**config.mk**
```make
export PLATFORM = ihp-sg13g2
export DESIGN_NAME = gpio_bram_loader
export DESIGN_NICKNAME = d
export VERILOG_FILES = /design/src/rtl/gpio_bram_loader.sv
export SDC_FILE = /design/constraint.sdc
export NUM_CORES = 1
export LEC_CHECK = 0
export ABC_CLOCK_PERIOD_IN_PS = 2200
export BUFFER_PORTS_ARGS = -buffer_cell sg13g2_buf_2
export CORE_MARGIN = 20
export CORE_UTILIZATION = 45
export CTS_CLUSTER_DIAMETER = 30
export DETAILED_ROUTE_END_ITERATION = 10
export PLACE_DENSITY = 0.63
export SKIP_LAST_GASP = 1
export SLEW_MARGIN = 20
export SYNTH_ARGS = -nofsm -noshare
export SYNTH_HDL_FRONTEND = slang
export SYNTH_SLANG_ARGS = --single-unit
```
**constraint.sdc**
```tcl
create_clock -name i_CLK -period 2.2 [get_ports i_CLK]
set_clock_uncertainty 0.15 [all_clocks]
set_input_delay 0 -clock i_CLK [delete_from_list [all_inputs] [get_ports i_CLK]]
set_output_delay 0 -clock i_CLK [all_outputs]
set_load 0.02 [all_outputs]
```
**src/rtl/gpio_bram_loader.sv**
```systemverilog
// GPIO command decoder feeding the three line BRAMs of the convolution datapath.
// Commands arrive under a toggle req/ack handshake; each one runs IDLE -> EXEC -> ACK.
module gpio_bram_loader #(
   parameter int GPIO_D     = 32,
   parameter int RAM_WIDTH  = 13,
   parameter int NB_ADDRESS = 10,
   parameter int NB_IMAGE   = 10,
   parameter int DEF_LENGTH = 10
) (
   input  logic                  i_CLK,
   input  logic                  i_reset,
   input  logic [GPIO_D-1:0]     i_gpio,
   output logic                  o_ack,
   output logic [2:0]            o_wrEnable,
   output logic [NB_ADDRESS-1:0] o_writeAdd,
   output logic [RAM_WIDTH-1:0]  o_data,
   output logic [NB_IMAGE-1:0]   o_imgLength,
   output logic                  o_loaded,
   output logic                  o_error
);

   typedef enum logic [1:0] {IDLE, EXEC, ACK} state_t;

   localparam logic [1:0] OP_NOP    = 2'd0;
   localparam logic [1:0] OP_SETLEN = 2'd1;
   localparam logic [1:0] OP_WRITE  = 2'd2;
   localparam logic [1:0] OP_CLEAR  = 2'd3;

   state_t                          r_state, w_next;
   logic [1:0]                      r_op;
   logic [1:0]                      r_bank;
   logic [RAM_WIDTH-1:0]            r_payload;
   logic [2:0][NB_ADDRESS-1:0]      r_cnt;
   logic                            r_ack;
   logic [2:0]                      r_wrEnable;
   logic [NB_ADDRESS-1:0]           r_writeAdd;
   logic [RAM_WIDTH-1:0]            r_data;
   logic [NB_IMAGE-1:0]             r_len;
   logic                            r_loaded;
   logic                            r_error;

   logic                            w_pending;
   logic [NB_ADDRESS-1:0]           w_cur;
   logic                            w_room;
   logic                            w_full;
   logic                            w_unused;

   assign w_pending = (i_gpio[31] != r_ack);
   assign w_unused  = ^{i_gpio[26:RAM_WIDTH+8], i_gpio[7:0]};

   always_comb begin
      w_next = r_state;
      case (r_state)
         IDLE:    if (w_pending) w_next = EXEC;
         EXEC:    w_next = ACK;
         ACK:     w_next = IDLE;
         default: w_next = IDLE;
      endcase
   end

   // Counter of the addressed bank; bank 3 is rejected before w_room is used.
   always_comb begin
      w_cur = r_cnt[0];
      case (r_bank)
         2'd1:    w_cur = r_cnt[1];
         2'd2:    w_cur = r_cnt[2];
         default: w_cur = r_cnt[0];
      endcase
   end

   assign w_room = (NB_IMAGE'(w_cur) < r_len);
   assign w_full = (r_len != '0) &&
                   (NB_IMAGE'(r_cnt[0]) == r_len) &&
                   (NB_IMAGE'(r_cnt[1]) == r_len) &&
                   (NB_IMAGE'(r_cnt[2]) == r_len);

   always_ff @(posedge i_CLK or posedge i_reset) begin
      if (i_reset) begin
         r_state    <= IDLE;
         r_op       <= OP_NOP;
         r_bank     <= 2'd0;
         r_payload  <= '0;
         r_cnt      <= '0;
         r_ack      <= 1'b0;
         r_wrEnable <= 3'b000;
         r_writeAdd <= '0;
         r_data     <= '0;
         r_len      <= NB_IMAGE'(DEF_LENGTH);
         r_loaded   <= 1'b0;
         r_error    <= 1'b0;
      end else begin
         r_state    <= w_next;
         r_wrEnable <= 3'b000;
         r_loaded   <= w_full;
         if (r_state == IDLE && w_pending) begin
            r_op      <= i_gpio[30:29];
            r_bank    <= i_gpio[28:27];
            r_payload <= i_gpio[RAM_WIDTH+7:8];
         end
         if (r_state == ACK) r_ack <= ~r_ack;
         if (r_state == EXEC) begin
            case (r_op)
               OP_SETLEN: begin
                  r_len    <= r_payload[NB_IMAGE-1:0];
                  r_cnt    <= '0;
                  r_loaded <= 1'b0;
                  r_error  <= 1'b0;
               end
               OP_WRITE: begin
                  if (r_bank == 2'd3 || !w_room) begin
                     r_error <= 1'b1;
                  end else begin
                     for (int b = 0; b < 3; b++) begin
                        if (r_bank == b[1:0]) begin
                           r_wrEnable[b] <= 1'b1;
                           r_cnt[b]      <= r_cnt[b] + 1'b1;
                        end
                     end
                     r_writeAdd <= w_cur;
                     r_data     <= r_payload;
                  end
               end
               OP_CLEAR: begin
                  r_cnt    <= '0;
                  r_loaded <= 1'b0;
               end
               default: ;
            endcase
         end
      end
   end

   assign o_ack       = r_ack;
   assign o_wrEnable  = r_wrEnable;
   assign o_writeAdd  = r_writeAdd;
   assign o_data      = r_data;
   assign o_imgLength = r_len;
   assign o_loaded    = r_loaded;
   assign o_error     = r_error;

endmodule

```
=== After elaboration in Yosys (flattened, before gate mapping) ===
Index checks and enable logic that the tools add are counted.

* Register bits: 88
* Input port bits: 34
* Output and inout bits: 39
* Logic and storage cells: 74

* $add $sub $neg: 3
* Magnitude comparators: 1
* Eq/ne operators: 18
* Multiplexer cells: 18
* Bitwise logic cells: 2
* Reductions and logical operators: 18

{| class="wikitable"
|+ Operator list
! operator !! number
|-
| 30-bit case mux with 2 select lines || 1
|-
| 10-bit by 1-bit adder with 10-bit output, second input constant || 3
|-
| 10-bit == test || 3
|-
| 10-bit two-way mux || 3
|-
| 30-bit two-way mux || 1
|-
| 10-bit case mux with 2 select lines || 1
|-
| 2-bit inequality test, second input constant || 6
|-
| 4-bit AND reduction || 3
|-
| 2-bit == test, second input constant || 5
|-
| 10-bit < comparator || 1
|-
| 10-bit nonzero test || 1
|-
| 3-bit two-way mux || 3
|-
| 2-bit by 1-bit == test with 1-bit output, second input constant || 3
|-
| 1-bit two-way mux || 6
|-
| 3-bit AND reduction || 2
|-
| 1-bit logical AND || 4
|-
| 2-bit logical NOT || 2
|-
| 2-bit case mux with 2 select lines || 1
|-
| 2-bit nonzero test || 2
|-
| 2-bit two-way mux || 1
|-
| 1-bit inverter || 2
|-
| 1-bit case mux with 2 select lines || 1
|-
| 2-bit AND reduction || 1
|-
| 2-bit OR reduction || 1
|-
| 3 further kinds || 3
|}

=== Logic depth before layout (Yosys ltp) ===
Gate-level depths: netlist (run 1).

* Depth in word-level cells: 8
* Depth in mapped cells: 12

=== Worst setup path after synthesis (run 1) ===
Ideal clock, no wire load.

* Path type: register to register
* Start point: register r_bank[1]
* End point: register r_data[0] (netlist: o_data[0])
* Arrival: 1525 ps
* Required time: 1928 ps
* Path slack: 403 ps
* Stages on the path, launching flop included: 12
* Path buffers: 3
* Period minus slack after synthesis: 1797 ps
* Cells stage by stage: dfrbpq_1 -> buf_16 -> mux2_1 -> mux2_1 -> buf_4 -> or2_1 -> a221oi_1 -> or3_1 -> a21oi_2 -> nand2_2 -> buf_8 -> mux2_1

* Word-level cells in the longest chain between the ends: 7

{| class="wikitable"
|+ Ends and longest elaborated chain
! item !! RTL line !! text
|-
| start: declaration || 31 || <nowiki>logic [1:0] r_bank;</nowiki>
|-
| start signal: assignment || 97 || <nowiki>r_bank <= i_gpio[28:27];</nowiki>
|-
| 2-bit == test or 2-bit by 1-bit == test with 1-bit output (tied branches) || 64 || <nowiki>case (r_bank)</nowiki>
|-
| 10-bit case mux with 2 select lines || 64 ||
|-
| 10-bit < comparator || 71 || <nowiki>assign w_room = (NB_IMAGE'(w_cur) < r_len);</nowiki>
|-
| 1-bit logical NOT || 110 || <nowiki>if (r_bank == 2'd3 || !w_room) begin</nowiki>
|-
| 1-bit logical OR * || 110 ||
|-
| 1-bit inverter (no line) * || n/a ||
|-
| 3-bit AND reduction (no line) * || n/a ||
|-
| end signal: assignment || 120 || <nowiki>r_data <= r_payload;</nowiki>
|-
| end: declaration || 37 || <nowiki>logic [RAM_WIDTH-1:0] r_data;</nowiki>
|}

Mark *: on every way between the ends. The rest lies on a longest branch, timed or not.
A chain may end at the register's enable or synchronous reset.

=== Worst setup path in the final report (run 1) ===
* Start point: register r_bank[1]
* End point: register r_cnt[24] in the netlist's numbering

* Word-level cells in the longest chain between the ends: 7

{| class="wikitable"
|+ Ends and longest elaborated chain
! item !! RTL line !! text
|-
| 2-bit == test or 2-bit by 1-bit == test with 1-bit output (tied branches) || 64, 114 ||
|-
| 10-bit case mux with 2 select lines || 64 ||
|-
| 10-bit < comparator || 71 ||
|-
| 1-bit logical NOT || 110 ||
|-
| 1-bit logical OR || 110 ||
|-
| 2-bit inequality test (no line) || n/a ||
|-
| 4-bit AND reduction (no line) * || n/a ||
|-
| end signal: indexed assignment || 116 || <nowiki>r_cnt[b] <= r_cnt[b] + 1'b1;</nowiki>
|-
| end: declaration || 33 || <nowiki>logic [2:0][NB_ADDRESS-1:0] r_cnt;</nowiki>
|}

Marked as above.

==> impl_metrics.py, run 1 <==
metrics = {
    "run_status": {
        "outcome": "finished, violations left",
        "violations": "max-fanout violations",
    },
    "die": {
        "io_pins": 73,
        "die_w_um": 182,
        "die_h_um": 182,
        "nWellTaps": 0,
        "initial_utilization_pct": 47.1,
        "core_sq_um": 19200,
        "rows": 36,
        "die-area_sq_um": 33000,
    },
    "drt": {
        "first_pass_iters": 4,
        "route.metal4.wl_um": 543,
        "remaining_drc_errors": 0,
        "drt_iter0_drc": 222,
        "ant_nets": 0,
        "drt-metal2-wl_mm": 9.40,
        "metal3WireLength_mm": 7.65,
        "vias": 3928,
        "wirelength_mm": 17.6,
        "via_per_inst": 6.46,
        "wl_per_cell_um": 29.0,
    },
    "sta": {
        "finalSetupViolCount": 0,
        "fin_ws_ps": 122,
        "final.setup.tns_ps": 0,
        "fmax_mhz": 481,
        "tightest_slew_ps": 338,
        "drv_fanout": 1,
        "min_period_ps": 2080,
        "fin_crit_sh_pct": 94.4,
        "slew_violations": 0,
        "rsz0062_at_grt": "no",
        "maxSlewHeadroom_pct": 86.5,
        "hold_viol": 0,
    },
    "global_route": {
        "first_global_vias": 4011,
        "antenna_found_initial": 0,
        "grt_overflow_total": 0,
        "grt_pass1_wl_mm": 27.2,
        "grt_start_max_net_pins": 17,
        "grt.total_usage_pct": 7.26,
    },
    "power_and_ir_drop": {
        "power.density_nw_per_um2": 622,
        "p_int_uw": 4830,
        "pwr-share-comb_pct": 28.5,
        "power_leakage_uw": 0.613,
        "seqPwrFrac_pct": 47.3,
        "ir_drop_mv": 16.6,
        "p_sw_share_pct": 26.6,
        "clkPwrFrac_pct": 24.2,
        "p_sw_uw": 1750,
    },
    "place": {
        "placed_cell_area_sq_um": 9470,
        "place_ws_ps": 0.451,
        "io_buffers": 58,
        "dp_hpwl_mm": 13.8,
        "place_congestion": 0.518,
    },
    "clock_network": {
        "numCtsBuffers": 17,
        "cts_tree": "built",
        "clk_root_buffer_cell": "buf_8",
        "clock_latency_ps": 290,
        "cts.clk_slew.worst_paths_ps": 30,
        "htree_levels": 4,
        "cts_max_path_buffers": 2,
        "numClockSinks": 88,
    },
    "cells_and_area": {
        "multi_input_area_sq_um": 4060,
        "area_growth_pct": 17.1,
        "final_cell_area_sq_um": 10600,
        "layout.nets": 636,
        "drive_above_1_share_pct": 16.4,
        "n_antenna_cell": 0,
        "n_fill_cell": 1024,
        "regArea_sq_um": 4310,
    },
    "yosys": {
        "synthCells": 495,
        "syn-num-nets": 529,
        "ys_seq_area_share_pct": 47.7,
        "syn_area_sq_um": 9040,
        "syn_area_per_cell_sq_um": 18.3,
        "synth_cell_type_count": 36,
        "ys.warnings.count": 1,
        "ys_seq_elements": 88,
        "ys.flop_type": "dfrbpq_1",
    },
    "setup_path": {
        "start_kind": "flip-flop",
        "worstPathMaxFanout": 8,
        "cp_data_required_time_ps": 2210,
        "critPathCaptureType": "flip-flop",
        "crit_slowest_cell": "dfrbpq_1",
        "criticalPathCategory": "reg -> reg",
        "reg2reg_slack_ps": 120,
        "arrival_ps": 2090,
        "critPathMaxStageDelay_ps": 240,
        "path_buf_inv": 4,
        "cp_top_family": "buffers and inverters",
        "cp_cell_sequence": "buf_2 > buf_2 > mux2_1 > nand4_1 > a221oi_1 > buf_1 > or4_1 > a21oi_2 > buf_1 > a21o_1 > nand3_1",
    },
    "worst_hold_path": {
        "hold_path.class": "in -> reg",
    },
    "job": {
        "maxCapViolations": 0,
    },
}
[layout make-up]
| cell class | instances | area share, % |
|---|---|---|
| clock inverter | 8 | 0.411 |
| timing repair buffer | 138 | 12.3 |
| multi-input combinational | 337 | 38.4 |
| clock buffer | 17 | 7.08 |
| inverter | 20 | 1.03 |
| sequential | 88 | 40.8 |
[cell families (layout without fill, tap and decap cells)]
logic type	count (synthesis)	after routing	share of synthesized area, %
simple gates	181	181	19.0
compound gates	57	57	6.52
buf+inv	70	183	7.35
xor+xnor	12	12	1.93
flops	88	88	47.7
mux	87	87	17.5
[sequential cells by signal (all words and copies together), names as in the netlist]
register / count
r_bank: 2
r_op: 2
o_ack: 1
r_payload: 13
o_imgLength: 10
r_cnt: 30
o_loaded: 1
r_state: 2
o_error: 1
o_wrEnable: 3
o_writeAdd: 10
o_data: 13
[final timing paths]
path,cells after the start,endpoint,from
setup reg to reg,11,r_cnt[24],r_bank[1]
hold reg to reg,2,o_imgLength[8],r_payload[8]
setup / recovery,11,r_cnt[24],r_bank[1]
max in group asynchronous,6,r_cnt[14],i_reset
hold / removal,4,r_state[0],i_gpio[31]
min in group asynchronous,3,r_payload[11],i_reset
[cells in the mapped netlist (4+ instances only)]
| master | count | share of area (%) |
|---|---|---|
| inv_1 | 20 | 1.2 |
| xnor2_1 | 8 | 1.3 |
| nor3_2 | 5 | 0.90 |
| and2_1 | 16 | 1.6 |
| mux2_1 | 86 | 17 |
| nor4_1 | 9 | 1.1 |
| nor2b_1 | 4 | 0.40 |
| buf_1 | 34 | 2.7 |
| dfrbpq_1 | 88 | 48 |
| buf_2 | 5 | 0.50 |
| nand4_1 | 15 | 1.8 |
| xor2_1 | 4 | 0.64 |
| a22oi_1 | 10 | 1.2 |
| or3_1 | 10 | 1.4 |
| nand2_1 | 35 | 2.8 |
| a21o_1 | 6 | 0.84 |
| o21ai_1 | 17 | 1.7 |
| buf_8 | 8 | 2.1 |
| nand2b_1 | 15 | 1.5 |
| nor2_1 | 27 | 2.2 |
| a21oi_1 | 18 | 1.8 |
| nand3_1 | 19 | 1.9 |
| or4_1 | 6 | 0.96 |
| nor3_1 | 7 | 0.70 |
[tightest hold or removal path: cells and delay by family]
kind / cells / cell delay [ps]
simple gates: 1 / 210
buf+inv: 2 / 160
xor+xnor: 1 / 80
[timing repair]
item                       CTS  global route
hold buffers                18             0
hold endpoints to repair    22             0
resized for setup            0             3
setup buffers                0             3
setup endpoints to repair    0            46
[stage by stage]
step | total power (uW) | utilization (%) | hold WS [ps] | cells
floorplan | 4490 | - | -54.4 | 495
finish | 6580 | 55.1 | 62.5 | 608
global placement | 4920 | 49.3 | 14.9 | 562
CTS | 6610 | 55.0 | 55.3 | 605
global route | 6870 | 55.1 | 86.0 | 608
detailed placement | 4980 | 49.3 | 13.4 | 562
[power groups by stage]
| stage | registers, uW | logic, uW | clock network [uW] |
|---|---|---|---|
| floorplan | 3090 | 1400 | 0 |
| global placement | 3110 | 1810 | 0 |
| detailed placement | 3130 | 1850 | 0 |
| CTS | 3110 | 1870 | 1620 |
| global route | 3160 | 2030 | 1680 |
| finish | 3110 | 1880 | 1590 |
[layout by cell type (no fill, tap or decap), types with 8 or more instances in the layout]
master,instances
nand3_1,19
nor4_1,9
nand2_1,35
a22oi_1,10
inv_1,28
o21ai_1,17
dlygate4sd3_1,18
xnor2_1,8
nand4_1,15
a21oi_1,18
dfrbpq_1,87
buf_16,16
buf_1,51
nand2b_1,15
and2_1,16
nor2_1,27
or3_1,10
mux2_1,86
buf_2,68
[layer usage]
metal,up-vias,GRT usage (%),part of all wire [%]
Metal5,-,0.0633,0.10
Metal4,2,0.230,3.1
Metal3,97,11.3,43
Metal2,1814,18.3,53
Metal1,2015,-,-
Power figures use the tool's default switching activity.
==> run 2: changes to the inputs <==
Settings changed: REMOVE_ABC_BUFFERS set to 1, SETUP_SLACK_MARGIN set to 0.4.
==> impl_metrics.py, run 2 (same netlist as run 1, synthesis figures left out) <==
metrics = {
    "drt": {
        "remaining_drc_errors": 0,
        "wirelength_mm": 18.3,
        "via_per_inst": 6.36,
        "route.metal4.wl_um": 732,
        "metal3WireLength_mm": 8.18,
        "drt-metal2-wl_mm": 9.44,
        "first_pass_iters": 4,
        "drt_iter0_drc": 183,
        "ant_nets": 0,
        "vias": 4090,
        "wl_per_cell_um": 28.5,
    },
    "sta": {
        "final.setup.tns_ps": 0,
        "maxSlewHeadroom_pct": 84.6,
        "finalSetupViolCount": 0,
        "rsz0062_at_grt": "yes",
        "fmax_mhz": 503,
        "fin_crit_sh_pct": 90.4,
        "drv_fanout": 1,
        "tightest_slew_ps": 386,
        "fin_hold_ws_ps": 35.0,
        "hold_viol": 0,
        "min_period_ps": 1990,
        "slew_violations": 0,
    },
    "setup_path": {
        "worstPathMaxFanout": 7,
        "critPathMaxStageDelay_ps": 210,
        "criticalPathCategory": "reg -> reg",
        "critPathCaptureType": "flip-flop",
        "crit_slowest_cell": "dfrbpq_2",
        "cp_cell_sequence": "buf_8 > mux2_1 > mux2_1 > buf_1 > buf_1 > buf_1 > buf_1 > buf_1 > buf_1 > buf_1 > buf_1 > buf_1 > buf_1 > buf_1 > buf_1 > buf_1 > buf_1 > buf_1 > mux2_1",
        "path_buf_inv": 16,
        "cp_top_family": "buffers and inverters",
        "start_kind": "flip-flop",
        "cp_data_required_time_ps": 2230,
        "reg2reg_slack_ps": 210,
        "arrival_ps": 2020,
        "crit_path_frequent_cell": "buf_1",
    },
    "power_and_ir_drop": {
        "p_sw_uw": 1800,
        "seqPwrFrac_pct": 45.6,
        "power.density_nw_per_um2": 611,
        "clkPwrFrac_pct": 23.9,
        "p_int_uw": 4970,
        "ir_drop_mv": 7.14,
        "power_leakage_uw": 0.588,
        "pwr-share-comb_pct": 30.4,
        "p_sw_share_pct": 26.6,
    },
    "place": {
        "place_congestion": 0.515,
        "placed_cell_area_sq_um": 9420,
        "io_buffers": 58,
        "dp_cells": 559,
        "dp_hpwl_mm": 13.6,
    },
    "job": {
        "maxCapViolations": 0,
    },
    "clock_network": {
        "cts_max_path_buffers": 2,
        "clk_root_buffer_cell": "buf_8",
        "cts.clk_slew.worst_paths_ps": 30,
        "clock_latency_ps": 300,
        "numClockSinks": 88,
        "cts_tree": "built",
        "numCtsBuffers": 17,
        "htree_levels": 4,
    },
    "cells_and_area": {
        "final_util_pct": 57.8,
        "layout.nets": 671,
        "n_antenna_cell": 0,
        "final_cell_mix": "dfrbpq_1, mux2_1, buf_1",
        "area_growth_pct": 22.7,
        "regArea_sq_um": 4310,
        "layout_commonest_cell": "dfrbpq_1",
        "final_cell_area_sq_um": 11100,
        "drive_above_1_share_pct": 19.1,
        "multi_input_area_sq_um": 4130,
        "largest_register_ffs": 30,
        "n_fill_cell": 1011,
        "largest-register": "r_cnt",
        "fin_cells": 643,
    },
    "run_status": {
        "violations": "max-fanout violations",
        "outcome": "finished, violations left",
    },
    "die": {
        "core_sq_um": 19200,
        "initial_utilization_pct": 47.1,
        "io_pins": 73,
        "die_h_um": 182,
        "die_w_um": 182,
        "die-area_sq_um": 33000,
        "rows": 36,
        "nWellTaps": 0,
    },
    "global_route": {
        "grt.total_usage_pct": 7.52,
        "grt_pass1_wl_mm": 28.5,
        "grt_start_max_net_pins": 17,
        "antenna_found_initial": 0,
        "grt_overflow_total": 0,
        "first_global_vias": 4181,
    },
    "worst_hold_path": {
        "hold_path.class": "in -> async",
    },
}
[run 2: tightest hold or removal path, stage by stage]
cell   delay, ps
buf_2         60
inv_1        120
buf_1        180
[run 2: final cells by class]
| type | count | area share, % |
|---|---|---|
| Timing Repair Buffer | 173 | 15.8 |
| Clock buffer | 17 | 6.76 |
| Sequential cell | 88 | 38.9 |
| Multi-Input combinational cell | 337 | 37.2 |
| Inverter | 20 | 0.982 |
| Clock inverter | 8 | 0.393 |
[run 2: power groups by stage]
stage | Sequential, uW | Combinational, uW | Clock (uW)
6_report | 3090 | 2060 | 1620
2_1_floorplan | 3220 | 1070 | 0
3_3_place_gp | 3100 | 1790 | 0
4_1_cts | 3100 | 1990 | 1650
5_1_grt | 3140 | 2240 | 1700
3_5_place_dp | 3110 | 1820 | 0
[run 2: path summary, 6_finish.rpt]
kind / depth (start not counted) / to / start
max: 19 / o_writeAdd[6] / r_bank[0]
min: 3 / r_cnt[25] / i_reset
max reg2reg: 19 / o_writeAdd[6] / r_bank[0]
min reg2reg: 1 / o_imgLength[3] / r_payload[3]
max in group asynchronous: 5 / o_writeAdd[8] / i_reset
min in group i_CLK: 4 / r_op[0] / i_gpio[29]
[run 2: through the flow]
step                setup WS (ps)  total power, uW
floorplan                   -57.1             4290
global placement              109             4890
detailed placement           30.0             4930
CTS                           283             6740
global route                  116             7080
finish                        211             6770
[run 2: routing by layer]
metal / GRT usage, % / part of all wire [%]
Metal3: 12.1 / 45
Metal5: 0 / 0
Metal4: 0 / 4.0
Metal2: 18.7 / 51
[run 2: what timing repair did]
| action | 4_1_cts | 5_1_grt |
|---|---|---|
| gates resized for setup | 32 | 12 |
| setup buffers | 32 | 9 |
| hold buffers | 18 | 0 |
| setup endpoints to repair | 57 | 57 |
| hold endpoints to repair | 18 | 0 |
| pin swaps | 14 | 13 |
==> run 3: changes to the inputs <==
Settings changed: PLACE_DENSITY 0.63 to 0.75.
==> impl_metrics.py, run 3 (same netlist as run 1, synthesis figures left out) <==
metrics = {
    "sta": {
        "min_period_ps": 2080,
        "maxSlewHeadroom_pct": 84.7,
        "fin_crit_sh_pct": 94.5,
        "drv_fanout": 1,
        "rsz0062_at_grt": "yes",
        "slew_violations": 0,
        "fin_ws_ps": 122,
        "finalSetupViolCount": 0,
        "tightest_slew_ps": 383,
        "fmax_mhz": 481,
        "hold_viol": 0,
    },
    "run_status": {
        "violations": "max-fanout violations",
        "outcome": "finished, violations left",
    },
    "die": {
        "rows": 36,
        "die-area_sq_um": 33000,
        "core_sq_um": 19200,
        "die_w_um": 182,
        "io_pins": 73,
        "nWellTaps": 0,
        "die_h_um": 182,
        "initial_utilization_pct": 47.1,
    },
    "worst_hold_path": {
        "hold_path.class": "in -> reg",
        "holdPathStages": 4,
    },
    "cells_and_area": {
        "multi_input_area_sq_um": 4150,
        "area_growth_pct": 26.1,
        "largest-register": "r_cnt",
        "n_antenna_cell": 0,
        "final_util_pct": 59.3,
        "n_fill_cell": 898,
        "largest_register_ffs": 30,
        "final_cell_mix": "dfrbpq_1, mux2_1, buf_1",
        "regArea_sq_um": 4310,
        "drive_above_1_share_pct": 20.8,
        "layout.nets": 687,
        "layout_commonest_cell": "dfrbpq_1",
    },
    "job": {
        "maxCapViolations": 0,
    },
    "drt": {
        "vias": 4258,
        "via_per_inst": 6.46,
        "drt_iter0_drc": 249,
        "first_pass_iters": 4,
        "wl_per_cell_um": 29.3,
        "remaining_drc_errors": 0,
        "wirelength_mm": 19.3,
        "ant_nets": 0,
    },
    "setup_path": {
        "worstPathMaxFanout": 8,
        "critPathCaptureType": "flip-flop",
        "start_kind": "flip-flop",
        "arrival_ps": 2080,
        "worst_r2r_path_depth": 12,
        "criticalPathCategory": "reg -> reg",
        "cp_data_required_time_ps": 2200,
    },
    "power_and_ir_drop": {
        "ir_drop_mv": 9.50,
        "power.density_nw_per_um2": 612,
        "power_leakage_uw": 0.594,
        "power_uw": 6980,
    },
    "clock_network": {
        "cts_tree": "built",
        "numCtsBuffers": 17,
        "htree_levels": 4,
        "clk_root_buffer_cell": "buf_8",
        "cts_max_path_buffers": 2,
        "clock_latency_ps": 300,
        "cts.clk_slew.worst_paths_ps": 30,
        "numClockSinks": 88,
    },
    "place": {
        "place_congestion": 0.509,
        "dp_hpwl_mm": 13.3,
        "place_ws_ps": 89.2,
        "io_buffers": 58,
    },
    "global_route": {
        "first_global_vias": 4228,
        "grt.total_usage_pct": 7.63,
        "grt_overflow_total": 0,
        "grt_pass1_wl_mm": 29.2,
        "grt_start_max_net_pins": 17,
        "antenna_found_initial": 0,
    },
}
-- run 3: worst max-delay path, stage by stage (launching register included) --
cell,delay (ps)
dfrbpq_2,240
buf_8,110
mux2_1,170
buf_1,80
mux2_1,120
nand2b_1,50
a221oi_1,140
buf_2,130
or4_1,220
a21oi_2,160
buf_1,110
nand3_1,80
a221oi_1,160
-- run 3: per-layer routing --
metal   vias up  share of wire [%]  wire length, um  GRT usage (%)
Metal5        -                  0                0              0
Metal4        0                4.7              901          0.135
Metal3      169                 41             7970           11.6
Metal2     1971                 54            10400           19.8
Metal1     2118                  -                -              -
-- run 3: cell type report --
type | count | share of cell area, %
Timing Repair Buffer | 189 | 17.8
Multi-Input combinational cell | 337 | 36.4
Sequential cell | 88 | 37.9
Clock inverter | 8 | 0.382
Clock buffer | 17 | 6.58
Inverter | 20 | 0.955
-- run 3: per-stage QoR --
step / instance area, sq um / setup TNS, ps / hold slack (ps) / instances
finish: 11400 / 0 / 94.1 / 659
detailed placement: 9450 / 0 / 19.8 / 558
global placement: 9450 / 0 / 15.3 / 558
floorplan: 8480 / -162 / -54.4 / 445
CTS: 10900 / 0 / 74.4 / 632
global route: 11400 / 0 / 85.3 / 659
-- run 3: repair_timing --
item	4_1_cts	5_1_grt
pin swaps	13	13
hold buffers	19	0
hold endpoints to repair	32	0
setup buffers	30	27
gates resized for setup	24	35
setup endpoints to repair	57	57
-- run 3: where the power goes --
part / internal, uW / switching (uW) / total, uW
Sequential: 2810 / 316 / 3120
Combinational: 1180 / 1050 / 2230
Clock: 1100 / 518 / 1620
Total: 5090 / 1880 / 6980
-- run 3: worst paths after layout --
| kind | startpoint | endpoint | slack (ps) |
|---|---|---|---|
| max in group asynchronous | i_reset | r_cnt[13] | 950 |
| setup / recovery | r_bank[0] | r_cnt[21] | 120 |
| hold reg to reg | r_payload[6] | o_imgLength[6] | 160 |
| min in group asynchronous | i_reset | o_error | 400 |
| setup reg to reg | r_bank[0] | r_cnt[21] | 120 |
| hold / removal | i_gpio[29] | r_op[0] | 90 |
